===== src/rtl/button_reader_pkg.sv =====
// Shared types and default timing constants for the push-button reader.
// Consumers: button_reader (long-press path selected by BUTTON_READER_LONG_PRESS_EN).
package button_reader_pkg;

    localparam int CLK_HZ              = 12000000;
    localparam int DEBOUNCE_CYCLES_DEF = CLK_HZ / 100;
    localparam int LONG_CYCLES_DEF     = CLK_HZ;

    typedef enum logic [2:0] {
        IDLE      = 3'd0,
        DEB_P     = 3'd1,
        HELD      = 3'd2,
        LONG_HELD = 3'd3,
        DEB_R     = 3'd4
    } state_e;

    function automatic int max_int(input int a, input int b);
        return (a > b) ? a : b;
    endfunction

endpackage


===== src/rtl/button_reader_sync_2ff.sv =====
// Two-flop synchronizer for asynchronous board inputs; RST_VAL sets the
// level both flops take during reset (normally the input's idle level).
module sync_2ff #(
    parameter logic RST_VAL = 1'b0
) (
    input  logic clk,
    input  logic rst,
    input  logic d,
    output logic q
);

    logic meta_q, meta_d;
    logic sync_q, sync_d;

    always_comb begin
        meta_d = d;
        sync_d = meta_q;
    end

    always_ff @(posedge clk or posedge rst) begin
        if (rst) begin
            meta_q <= RST_VAL;
            sync_q <= RST_VAL;
        end else begin
            meta_q <= meta_d;
            sync_q <= sync_d;
        end
    end

    assign q = sync_q;

endmodule


===== src/rtl/button_reader.sv =====
// Push-button reader: synchronize, debounce, short/long classification, blink toggle.
// Long-press detection is compiled in only when BUTTON_READER_LONG_PRESS_EN is defined.
//
// state     | meaning
// IDLE      | released, waiting for a sampled press
// DEB_P     | press seen, counting stable cycles before accepting it
// HELD      | press accepted, long timer running
// LONG_HELD | long press reported, waiting for release
// DEB_R     | release seen, counting stable cycles before accepting it
module button_reader
    import button_reader_pkg::*;
#(
    parameter int DEBOUNCE_CYCLES = DEBOUNCE_CYCLES_DEF,
    parameter int LONG_CYCLES     = LONG_CYCLES_DEF,
    parameter int ACTIVE_LOW      = 1
) (
    input  logic clk_12Mhz,
    input  logic rst,
    input  logic btn_raw,
    output logic pressed,
    output logic press_pulse,
    output logic release_pulse,
    output logic short_pulse,
    output logic long_pulse,
    output logic blink_enable
);

    localparam logic [2:0] S_IDLE      = IDLE;
    localparam logic [2:0] S_DEB_P     = DEB_P;
    localparam logic [2:0] S_HELD      = HELD;
    localparam logic [2:0] S_DEB_R     = DEB_R;
`ifdef BUTTON_READER_LONG_PRESS_EN
    localparam logic [2:0] S_LONG_HELD = LONG_HELD;
    localparam int CNT_MAX = max_int(DEBOUNCE_CYCLES, LONG_CYCLES);
`else
    localparam int CNT_MAX = DEBOUNCE_CYCLES;
`endif
    localparam int CNT_W = $clog2(CNT_MAX);
    localparam logic [CNT_W-1:0] DEB_LAST = CNT_W'(DEBOUNCE_CYCLES - 1);
    localparam logic [CNT_W-1:0] CNT_ONE  = CNT_W'(1);
`ifdef BUTTON_READER_LONG_PRESS_EN
    localparam logic [CNT_W-1:0] LONG_LAST = CNT_W'(LONG_CYCLES - 1);
`endif

    logic btn_sync;
    logic s;

    sync_2ff #(
        .RST_VAL((ACTIVE_LOW != 0) ? 1'b1 : 1'b0)
    ) u_sync (
        .clk (clk_12Mhz),
        .rst (rst),
        .d   (btn_raw),
        .q   (btn_sync)
    );

    assign s = (ACTIVE_LOW != 0) ? ~btn_sync : btn_sync;

    logic [2:0]       state_q, state_d;
    logic [CNT_W-1:0] cnt_q, cnt_d;
    logic             pressed_q, pressed_d;
    logic             press_q, press_d;
    logic             release_q, release_d;
    logic             short_q, short_d;
    logic             blink_q, blink_d;
`ifdef BUTTON_READER_LONG_PRESS_EN
    logic             long_q, long_d;
    logic             long_seen_q, long_seen_d;
`endif

    always_comb begin
        state_d   = state_q;
        cnt_d     = cnt_q;
        press_d   = 1'b0;
        release_d = 1'b0;
        short_d   = 1'b0;
        blink_d   = blink_q;
`ifdef BUTTON_READER_LONG_PRESS_EN
        long_d      = 1'b0;
        long_seen_d = long_seen_q;
`endif
        case (state_q)
            S_IDLE: begin
                if (s) begin
                    state_d = S_DEB_P;
                    cnt_d   = '0;
                end
            end
            S_DEB_P: begin
                if (!s) begin
                    state_d = S_IDLE;
                end else if (cnt_q == DEB_LAST) begin
                    state_d = S_HELD;
                    press_d = 1'b1;
                    cnt_d   = '0;
`ifdef BUTTON_READER_LONG_PRESS_EN
                    long_seen_d = 1'b0;
`endif
                end else begin
                    cnt_d = cnt_q + CNT_ONE;
                end
            end
            S_HELD: begin
                if (!s) begin
                    state_d = S_DEB_R;
                    cnt_d   = '0;
                end
`ifdef BUTTON_READER_LONG_PRESS_EN
                else if (cnt_q == LONG_LAST) begin
                    state_d     = S_LONG_HELD;
                    long_d      = 1'b1;
                    long_seen_d = 1'b1;
                end else begin
                    cnt_d = cnt_q + CNT_ONE;
                end
`endif
            end
`ifdef BUTTON_READER_LONG_PRESS_EN
            S_LONG_HELD: begin
                if (!s) begin
                    state_d = S_DEB_R;
                    cnt_d   = '0;
                end
            end
`endif
            S_DEB_R: begin
                if (s) begin
                    // A release bounce restarts the long timer from zero.
`ifdef BUTTON_READER_LONG_PRESS_EN
                    state_d = long_seen_q ? S_LONG_HELD : S_HELD;
`else
                    state_d = S_HELD;
`endif
                    cnt_d   = '0;
                end else if (cnt_q == DEB_LAST) begin
                    state_d   = S_IDLE;
                    release_d = 1'b1;
`ifdef BUTTON_READER_LONG_PRESS_EN
                    if (!long_seen_q) begin
                        short_d = 1'b1;
                        blink_d = ~blink_q;
                    end
`else
                    short_d = 1'b1;
                    blink_d = ~blink_q;
`endif
                end else begin
                    cnt_d = cnt_q + CNT_ONE;
                end
            end
            default: begin
                state_d = S_IDLE;
                cnt_d   = '0;
            end
        endcase

`ifdef BUTTON_READER_LONG_PRESS_EN
        pressed_d = (state_d == S_HELD) || (state_d == S_LONG_HELD) || (state_d == S_DEB_R);
`else
        pressed_d = (state_d == S_HELD) || (state_d == S_DEB_R);
`endif
    end

    always_ff @(posedge clk_12Mhz or posedge rst) begin
        if (rst) begin
            state_q   <= S_IDLE;
            cnt_q     <= '0;
            pressed_q <= 1'b0;
            press_q   <= 1'b0;
            release_q <= 1'b0;
            short_q   <= 1'b0;
            blink_q   <= 1'b0;
        end else begin
            state_q   <= state_d;
            cnt_q     <= cnt_d;
            pressed_q <= pressed_d;
            press_q   <= press_d;
            release_q <= release_d;
            short_q   <= short_d;
            blink_q   <= blink_d;
        end
    end

`ifdef BUTTON_READER_LONG_PRESS_EN
    always_ff @(posedge clk_12Mhz or posedge rst) begin
        if (rst) begin
            long_q      <= 1'b0;
            long_seen_q <= 1'b0;
        end else begin
            long_q      <= long_d;
            long_seen_q <= long_seen_d;
        end
    end

    assign long_pulse = long_q;
`else
    assign long_pulse = 1'b0;
`endif

    assign pressed       = pressed_q;
    assign press_pulse   = press_q;
    assign release_pulse = release_q;
    assign short_pulse   = short_q;
    assign blink_enable  = blink_q;

endmodule


===== config.mk =====
export PLATFORM = ihp-sg13g2
export DESIGN_NAME = button_reader
export DESIGN_NICKNAME = d
export VERILOG_FILES = /design/src/rtl/button_reader_pkg.sv /design/src/rtl/button_reader_sync_2ff.sv /design/src/rtl/button_reader.sv
export SDC_FILE = /design/constraint.sdc
export NUM_CORES = 1
export LEC_CHECK = 0
export ABC_AREA = 1
export BUFFER_PORTS_ARGS = -buffer_cell sg13g2_buf_2
export CORE_MARGIN = 20
export CORE_UTILIZATION = 35
export DETAILED_ROUTE_END_ITERATION = 10
export HOLD_SLACK_MARGIN = 0.08
export PLACE_DENSITY = 0.56
export SYNTH_ARGS = -nofsm -noshare
export SYNTH_HDL_FRONTEND = slang
export SYNTH_SLANG_ARGS = --single-unit

===== constraint.sdc =====
create_clock -name clk_12Mhz -period 1.7 [get_ports clk_12Mhz]
set_input_delay 0.085 -clock clk_12Mhz [delete_from_list [all_inputs] [get_ports clk_12Mhz]]
set_output_delay 0.085 -clock clk_12Mhz [all_outputs]
set_load 0.02 [all_outputs]

==> run metrics, run 1 <==
setup bufs post-CTS 0; Metal4 routed WL 60 um; RSZ-0062 raised after global routing no; first-pass GRT wire length 5846 um; maximum vdd drop 2.295 mV; Power, Total 1153 uW; Clock power frac 0.207; number of synthesized register bits 26; Sw Ratio 0.1466; Fin Setup TNS 0 ns; Ant. Diodes 0; share of layout cells above drive strength 1 0.1130; wire length per cell 18.82 um; final layout net count 180; Die H 122.4 um; RR Endpoint cnt_q[9]$_DFFE_PP0P_; Area contributors post-synth dfrbpq_1 54%, nand2_1 7.6%, inv_1 6.4%; Unique masters post-synth 25; NetSw 169.0 uW; antenna violations before repair 0; P_int 983.9 uW; IO Count 9; Reg clk slew, reported paths 0.05 ns; CTS tree built; share of power burned in registers 0.747; remaining antenna violation count after routing 0; die footprint 14980 um2; gr ovfl total 0; Metal3 wire len 1584 um; max incr delay on CP 0.21 ns; WP data arrival 1.52 ns; status finished, final reports clean; Netlist Area Pre-Place 2377 um2; DR top layer Metal4; Die X 122.4 um; CP dominant cell by count nor3_2; Final Cycle Share 0.8588; flop-to-flop setup slack 0.24 ns; IO buf count 7; Skew-Pair Late Insertion Delay 0.19 ns; DR pass1 iterations 4; r2r startpoint cnt_q[0]$_DFFE_PP0P_; share of the synthesized area in the top cell type 0.5359; total track usage 0.03425; Pwr Density 454.0 nW/um2; Mapped Nets 164; area leader, netlist dfrbpq_1; clk_skew 0.003423 ns; final setup fails 0; Area Growth Syn to Fin 6.870%; CP Capture Type register; Max-Cap Viols 0; routability cong. 0.4899; Final min period 1.460 ns; register area share after synthesis 0.5359; Slowest cell on crit path dfrbpq_1; DR vias 1029; Hold WC Path Type in2async; CP Launch Type register; TritonCTS buffer count 5; placed cell count 169; cells after synthesis 161; max-fanout violation count 0; average vias per placed instance 5.814; WS Path Type reg2reg; CP required 1.76 ns; Hold WS 0.1648 ns; vias in the first global route 1024; Routed Metal2 length 1686 um; Initial Util 0.3648; non-filler instance count after layout 177; max-slew violations 0; Post-Syn Area per Cell 14.76 um2; combinational share of power 0.047; Reg2Reg Depth 9; total routed wirelength 3331 um; worst-case clock buffer depth 2; Tap Count 0; Detailed Place HPWL 2692 um; Starting DRT DRC Count 33; drt drc 0; htree depth 2; CP Cell Sequence nand3_1 > nor3_2 > nand2_1 > nor3_2 > nor2b_2 > buf_1 > inv_2 > a21oi_1 > o21ai_1; final hold violation count 0; max_slew headroom 0.8894; critical path peak fanout 8; largest net degree at the start of global routing 9; CTS root buffer buf_4; worst slew pin tran 0.2773 ns; # rows 21; Fmax 0.6850 GHz; core area 6516 um2; Leak Pwr 0.2545 uW; Syn. warnings 1; # clock sinks 26
## layout make-up
cell class	instances	area [um2]
Fill cell	422	3975
Clock buffer	5	72.58
Multi-Input combinational cell	102	907.2
Inverter	29	159.7
Tie cell	1	7.258
Sequential cell	26	1274
Timing Repair Buffer	12	108.9
Clock inverter	2	10.89
## per-layer routing
metal   global-route usage  vias up
Metal1                   -      564
Metal5                   0        -
Metal3             0.05743       15
Metal2             0.08261      450
Metal4                   0        0
## metrics by stage
step / setup slack (ns) / instance area [um2] / utilization
2_1_floorplan: 0.5594 / 2377 / -
3_3_place_gp: 0.2792 / 2440 / 0.3745
3_5_place_dp: 0.2564 / 2440 / 0.3745
4_1_cts: 0.2319 / 2540 / 0.3899
5_1_grt: 0.09659 / 2540 / 0.3899
6_report: 0.2401 / 2540 / 0.3899
## registers in the layout, indices dropped and copies added, names as in the netlist
register and cells:
blink_enable 1, cnt_q 17, press_pulse 1, pressed 1, short_pulse 1, state_q 3, u_sync.meta_q 1, u_sync.q 1
## synthesized netlist by cell type (all sizes together)
master  number
nand3       10
buf          3
xor2         1
a21oi       11
nor2b        6
nand3b       1
nand4        3
tielo        1
xnor2        1
nor3         9
a22oi        3
nand2       26
o21ai        5
and3         1
nand2b       3
dfrbpq      26
nor4         1
nor2        21
inv         29
## layout by cell type, fill, tap and decap left out, types with 4 or more instances in the layout
| master | Yosys | routed |
|---|---|---|
| buf_4 | 1 | 5 |
| o21ai_1 | 5 | 5 |
| dfrbpq_1 | 26 | 26 |
| buf_2 | 0 | 7 |
| buf_1 | 2 | 4 |
| nor3_1 | 6 | 6 |
| nor2_1 | 19 | 19 |
| nand3_1 | 10 | 10 |
| nor2b_1 | 5 | 5 |
| inv_1 | 28 | 30 |
| a21oi_1 | 11 | 11 |
| nand2_1 | 25 | 25 |
## what timing repair did
action	CTS	global route
hold buffers	1	0
resized for setup	0	0
hold endpoints to repair	1	0
## power by group through the flow
stage          clock network (uW)  registers [uW]  logic [uW]
6_report                      238             861        53.8
5_1_grt                       270             861        60.8
4_1_cts                       247             861        54.3
3_5_place_dp                    0             872        52.9
3_3_place_gp                    0             872        50.7
2_1_floorplan                   0             870        41.2
## cell families (layout without fill, tap and decap cells)
family / Yosys count / after routing / share of synthesized area
other cells: 1 / 1 / 0.003054
xor+xnor: 2 / 2 / 0.01221
simple gates: 81 / 81 / 0.2947
flops: 26 / 26 / 0.5359
buf+inv: 32 / 48 / 0.07939
compound gates: 19 / 19 / 0.07477
## worst max-delay path by stage
stage | from | endpoint | cells after the start | slack (ns)
6_report | cnt_q[0]$_DFFE_PP0P_ | cnt_q[9]$_DFFE_PP0P_ | 9 | 0.24
3_5_place_dp | cnt_q[0]$_DFFE_PP0P_ | cnt_q[16]$_DFFE_PP0P_ | 9 | 0.26
4_1_cts | cnt_q[0]$_DFFE_PP0P_ | cnt_q[6]$_DFFE_PP0P_ | 8 | 0.23
5_1_grt | cnt_q[0]$_DFFE_PP0P_ | cnt_q[12]$_DFFE_PP0P_ | 10 | 0.1
2_1_floorplan | cnt_q[0]$_DFFE_PP0P_ | cnt_q[14]$_DFFE_PP0P_ | 9 | 0.56
3_3_place_gp | cnt_q[0]$_DFFE_PP0P_ | cnt_q[16]$_DFFE_PP0P_ | 9 | 0.28
## worst max-delay path, delay by kind of cell (launching register included)
kind	cells	cell delay, ns
buf+inv	2	0.25
simple gates	5	0.68
compound gates	2	0.19
flops	1	0.21
(Power assumes the default switching activity.)
==> run 2: changes to the inputs <==
--- a/config.mk
+++ b/config.mk
@@ -8,10 +8,10 @@
 export ABC_AREA = 1
 export BUFFER_PORTS_ARGS = -buffer_cell sg13g2_buf_2
 export CORE_MARGIN = 20
-export CORE_UTILIZATION = 35
+export CORE_UTILIZATION = 50
 export DETAILED_ROUTE_END_ITERATION = 10
 export HOLD_SLACK_MARGIN = 0.08
-export PLACE_DENSITY = 0.56
+export PLACE_DENSITY = 0.74
 export SYNTH_ARGS = -nofsm -noshare
 export SYNTH_HDL_FRONTEND = slang
 export SYNTH_SLANG_ARGS = --single-unit
==> run 2 against run 1 <==
Net effect:
- wire length up 3.3%
- design area is 1.0% lower
- critical path depth is the same
- sequential share of layout area up 0.51 points
- total power shrank 5.5%
- utilization increased by 18 points
- cell count stayed put
- critical endpoint is now cnt_q[15]$_DFFE_PP0P_
- largest power group unchanged
- highest routed layer unchanged
==> run metrics, run 2 (synthesized netlist as in run 1, its figures left out) <==
status finished, final reports clean; post-cts resize count 0; CP Launch Type register; DR vias 1062; setup bufs post-CTS 0; Reg2Reg Depth 9; fin util 0.5701; remaining antenna violation count after routing 0; worst slew pin tran 0.2832 ns; CTS tree built; most frequent cells in the layout 30 x inv_1, 26 x dfrbpq_1, 25 x nand2_1, 19 x nor2_1, 13 x buf_2; final setup fails 0; maximum vdd drop 3.789 mV; WS Path Type reg2reg; Die H 108.9 um; share of layout cells above drive strength 1 0.1186; non-filler instance count after layout 177; max_slew headroom 0.8871; WP data arrival 1.55 ns; register area 1274 um2; clk_skew 0.003242 ns; Die X 108.9 um; worst-case clock buffer depth 2; DR pass1 iterations 4; IO buf count 7; first-pass GRT wire length 5918 um; r2r startpoint cnt_q[0]$_DFFE_PP0P_; Ant. Diodes 0; max-slew violations 0; wire length per cell 19.44 um; Reg with most FFs cnt_q; total routed wirelength 3440 um; critical path peak fanout 8; Routed Metal2 length 1824 um; pre-CTS WS 0.2504 ns; Fin Setup TNS 0 ns; core area 4411 um2; Initial Util 0.5389; Largest regs cnt_q x17, state_q x3; Leak Pwr 0.1284 uW; Area Growth Syn to Fin 5.802%; average vias per placed instance 6.000; TritonCTS buffer count 5; Largest register FFs 17; vias in the first global route 1057; area occupied by multi-input gates 907.2 um2; Metal4 routed WL 123 um; fill cell count 244; CP Capture Type register; flop-to-flop setup slack 0.23 ns; final hold violation count 0; WHS Path Cells 0; HP Start u_sync.meta_q$_DFF_PP1_; Reg clk slew, reported paths 0.07 ns; # clock sinks 26; commonest non-fill, non-tap cell in the layout inv_1; Skew-Pair Late Insertion Delay 0.20 ns; placed cell count 169; Power, Total 1089 uW; htree depth 2; end of the worst hold path u_sync.q$_DFF_PP1_; CTS root buffer buf_2; Metal3 wire len 1492 um; setup ws final 0.2274 ns; total track usage 0.04411; Starting DRT DRC Count 54; Final Cycle Share 0.8662; Final min period 1.473 ns; max-fanout violation count 0; Tap Count 0; IO Count 9; Pwr Density 433.2 nW/um2; antenna violations before repair 0; Detailed Place HPWL 2826 um; # rows 17; largest net degree at the start of global routing 9; die footprint 11870 um2; Max-Cap Viols 0; gr ovfl total 0; final layout net count 180; drt drc 0; Hold WC Path Type reg2reg; RR Endpoint cnt_q[15]$_DFFE_PP0P_; CP required 1.78 ns; routability cong. 0.5125; Fmax 0.6791 GHz; RSZ-0062 raised after global routing no
[run 2: report_power, final]
group / total, uW / switching, uW / internal, uW
clock network: 180 / 117 / 62.7
logic: 53.9 / 34.0 / 19.9
registers: 856 / 9.34 / 846
total: 1090 / 160 / 929
[run 2: layout make-up]
| class | instances | share of cell area |
|---|---|---|
| inverters | 29 | 0.06349 |
| clock buffers | 5 | 0.01804 |
| repair buffers | 12 | 0.04401 |
| clock inverters | 2 | 0.004329 |
| multi-input cells | 102 | 0.3608 |
| flip-flops and latches | 26 | 0.5065 |
| tie cells | 1 | 0.002886 |
[run 2: timing repair]
item / in CTS / in global routing
setup endpoints to repair: 0 / 0
hold endpoints to repair: 1 / 0
hold buffers: 1 / 0
[run 2: per-stage QoR]
step	cell area, um2	hold WS, ns
6_report	2515	0.2045
5_1_grt	2515	0.2057
4_1_cts	2515	0.2060
3_5_place_dp	2442	0.1874
3_3_place_gp	2442	0.1852
2_1_floorplan	2377	0.1358
[run 2: worst max-delay path by stage]
stage	startpoint	end	slack (ns)	depth (start not counted)
CTS	cnt_q[0]$_DFFE_PP0P_	cnt_q[14]$_DFFE_PP0P_	0.22	9
global route	cnt_q[0]$_DFFE_PP0P_	cnt_q[14]$_DFFE_PP0P_	0.08	9
floorplan	cnt_q[0]$_DFFE_PP0P_	cnt_q[14]$_DFFE_PP0P_	0.56	9
detailed placement	cnt_q[0]$_DFFE_PP0P_	cnt_q[14]$_DFFE_PP0P_	0.25	9
global placement	cnt_q[0]$_DFFE_PP0P_	cnt_q[14]$_DFFE_PP0P_	0.35	9
finish	cnt_q[0]$_DFFE_PP0P_	cnt_q[15]$_DFFE_PP0P_	0.23	9
[run 2: worst max-delay path: stages, from the launching register on]
cell	delay (ns)
dfrbpq_1	0.23
nand3_1	0.19
nor3_2	0.15
nand2_1	0.14
nor3_2	0.15
nor2b_2	0.13
buf_1	0.15
nand3_1	0.09
nand2_1	0.06
a21oi_1	0.07
[run 2: per-layer routing]
layer,GRT usage,vias to the layer above,part of all wire
Metal2,0.1146,475,0.53
Metal4,0,0,0.036
Metal1,-,562,-
Metal5,0,-,0
Metal3,0.06782,25,0.43
==> run 3: changes to the inputs <==
--- a/config.mk
+++ b/config.mk
@@ -10,6 +10,7 @@
 export CORE_MARGIN = 20
 export CORE_UTILIZATION = 50
 export DETAILED_ROUTE_END_ITERATION = 10
+export GPL_TIMING_DRIVEN = 0
 export HOLD_SLACK_MARGIN = 0.08
 export PLACE_DENSITY = 0.74
 export SYNTH_ARGS = -nofsm -noshare
==> run 3 against run 2 <==
Net effect:
- register-to-register slack got worse by 0.06 ns
- largest power group unchanged
- clock skew rose by 0.0031 ns
- sequential power barely moved
- design area rose by 1.7%
- sequential share of layout area fell by 0.83 points
==> run metrics, run 3 (synthesized netlist as in run 1, its figures left out) <==
CP required 1.79 ns; max-slew violations 0; CP Capture Type register; # rows 17; Hold WS 0.2041 ns; Skew-Pair Late Insertion Delay 0.20 ns; WS Path Type reg2reg; total routed wirelength 3533 um; most frequent cells in the layout 30 x inv_1, 26 x dfrbpq_1, 25 x nand2_1, 19 x nor2_1, 12 x buf_2; first-pass GRT wire length 6134 um; Final min period 1.536 ns; gr ovfl total 0; WP data arrival 1.62 ns; register area 1274 um2; commonest non-fill, non-tap cell in the layout inv_1; largest net degree at the start of global routing 9; clk_skew 0.006353 ns; status finished, final reports clean; drt drc 0; antenna violations before repair 0; post-cts resize count 0; Reg with most FFs cnt_q; Die X 108.9 um; Largest register FFs 17; remaining antenna violation count after routing 0; Starting DRT DRC Count 105; wire length per cell 19.41 um; Fmax 0.6511 GHz; die footprint 11870 um2; htree depth 2; non-filler instance count after layout 182; worst-case clock buffer depth 2; max incr delay on CP 0.22 ns; maximum vdd drop 3.038 mV; DR pass1 iterations 4; worst slew pin tran 0.2944 ns; Area Growth Syn to Fin 7.557%; fill cell count 246; Final Cycle Share 0.9034; Slowest cell on crit path dfrbpq_1; placed cell count 174; CTS root buffer buf_2; Fin Setup TNS 0 ns; final setup fails 0; area occupied by multi-input gates 907.2 um2; core area 4411 um2; RSZ-0062 raised after global routing no; Die H 108.9 um; max-fanout violation count 0; share of layout cells above drive strength 1 0.1154; Initial Util 0.5389; Detailed Place HPWL 2736 um; vias in the first global route 1082; total track usage 0.04618; Ant. Diodes 0; final hold violation count 0; Largest regs cnt_q x17, state_q x3; IO Count 9; CP Launch Type register; Tap Count 0; CTS tree built; Leak Pwr 0.1240 uW; final layout net count 185; routability cong. 0.5117; DR vias 1069; IO buf count 7; # clock sinks 26; CP Cell Sequence nand3_1 > nor3_2 > nand2_1 > nor3_2 > nor2b_2 > buf_4 > buf_1 > nand3_1 > nand2_1 > a21oi_1; Reg clk slew, reported paths 0.07 ns; max_slew headroom 0.8826; average vias per placed instance 5.874; Pwr Density 427.8 nW/um2; TritonCTS buffer count 5; critical path peak fanout 8; Max-Cap Viols 0; Hold WC Path Type reg2reg
-- run 3: cell type report --
type / instances / share of cell area
Buffer: 3 / 0.01136
Clock buffer: 5 / 0.01774
Multi-Input combinational cell: 102 / 0.3549
Inverter: 29 / 0.06246
Timing Repair Buffer: 14 / 0.04826
Sequential cell: 26 / 0.4982
Clock inverter: 2 / 0.004258
Tie cell: 1 / 0.002839
-- run 3: per-stage QoR --
step	util	setup WS (ns)	total power, uW	area (um2)
after floorplan	-	0.5594	911.4	2377
after global placement	0.5533	0.2928	922.8	2440
after detailed placement	0.5631	0.1800	927.8	2484
after CTS	0.5796	0.1453	1101	2556
after global routing	0.5796	0.005668	1133	2556
final	0.5796	0.1642	1094	2556
-- run 3: where the power goes --
part           internal (uW)  switching, uW
clock                   62.6            119
combinational           21.8           34.9
sequential               846           9.07
-- run 3: worst paths after layout --
check | start | to | slack, ns | cells past startpoint
worst min register to register | u_sync.meta_q$_DFF_PP1_ | u_sync.q$_DFF_PP1_ | 0.20 | 0
min in group asynchronous | rst | cnt_q[12]$_DFFE_PP0P_ | 0.39 | 4
worst max-delay path | cnt_q[0]$_DFFE_PP0P_ | cnt_q[14]$_DFFE_PP0P_ | 0.16 | 10
worst max register to register | cnt_q[0]$_DFFE_PP0P_ | cnt_q[14]$_DFFE_PP0P_ | 0.16 | 10
worst min-delay path | u_sync.meta_q$_DFF_PP1_ | u_sync.q$_DFF_PP1_ | 0.20 | 0
max in group asynchronous | rst | u_sync.q$_DFF_PP1_ | 1.20 | 4
-- run 3: repair_timing --
item / in CTS / in global routing
endpoints found under the hold margin: 1 / 0
hold buffers: 1 / 0
setup buffers: 0 / 0
endpoints found under the setup margin: 0 / 2
-- run 3: per-layer routing --
metal,vias to the layer above,routed length (um),track usage,part of all wire
Metal1,568,-,-,-
Metal2,471,1717,0.1118,0.49
Metal3,30,1657,0.07704,0.47
Metal4,0,158,0,0.045
Metal5,-,0,0,0
-- run 3: worst max-delay path: cells and delay by family (launching register included) --
| kind | cells | cell delay [ns] |
|---|---|---|
| DFF | 1 | 0.22 |
| AOI/OAI and AO/OA | 1 | 0.07 |
| buffers and inverters | 2 | 0.24 |
| and+or+nand+nor | 7 | 0.89 |
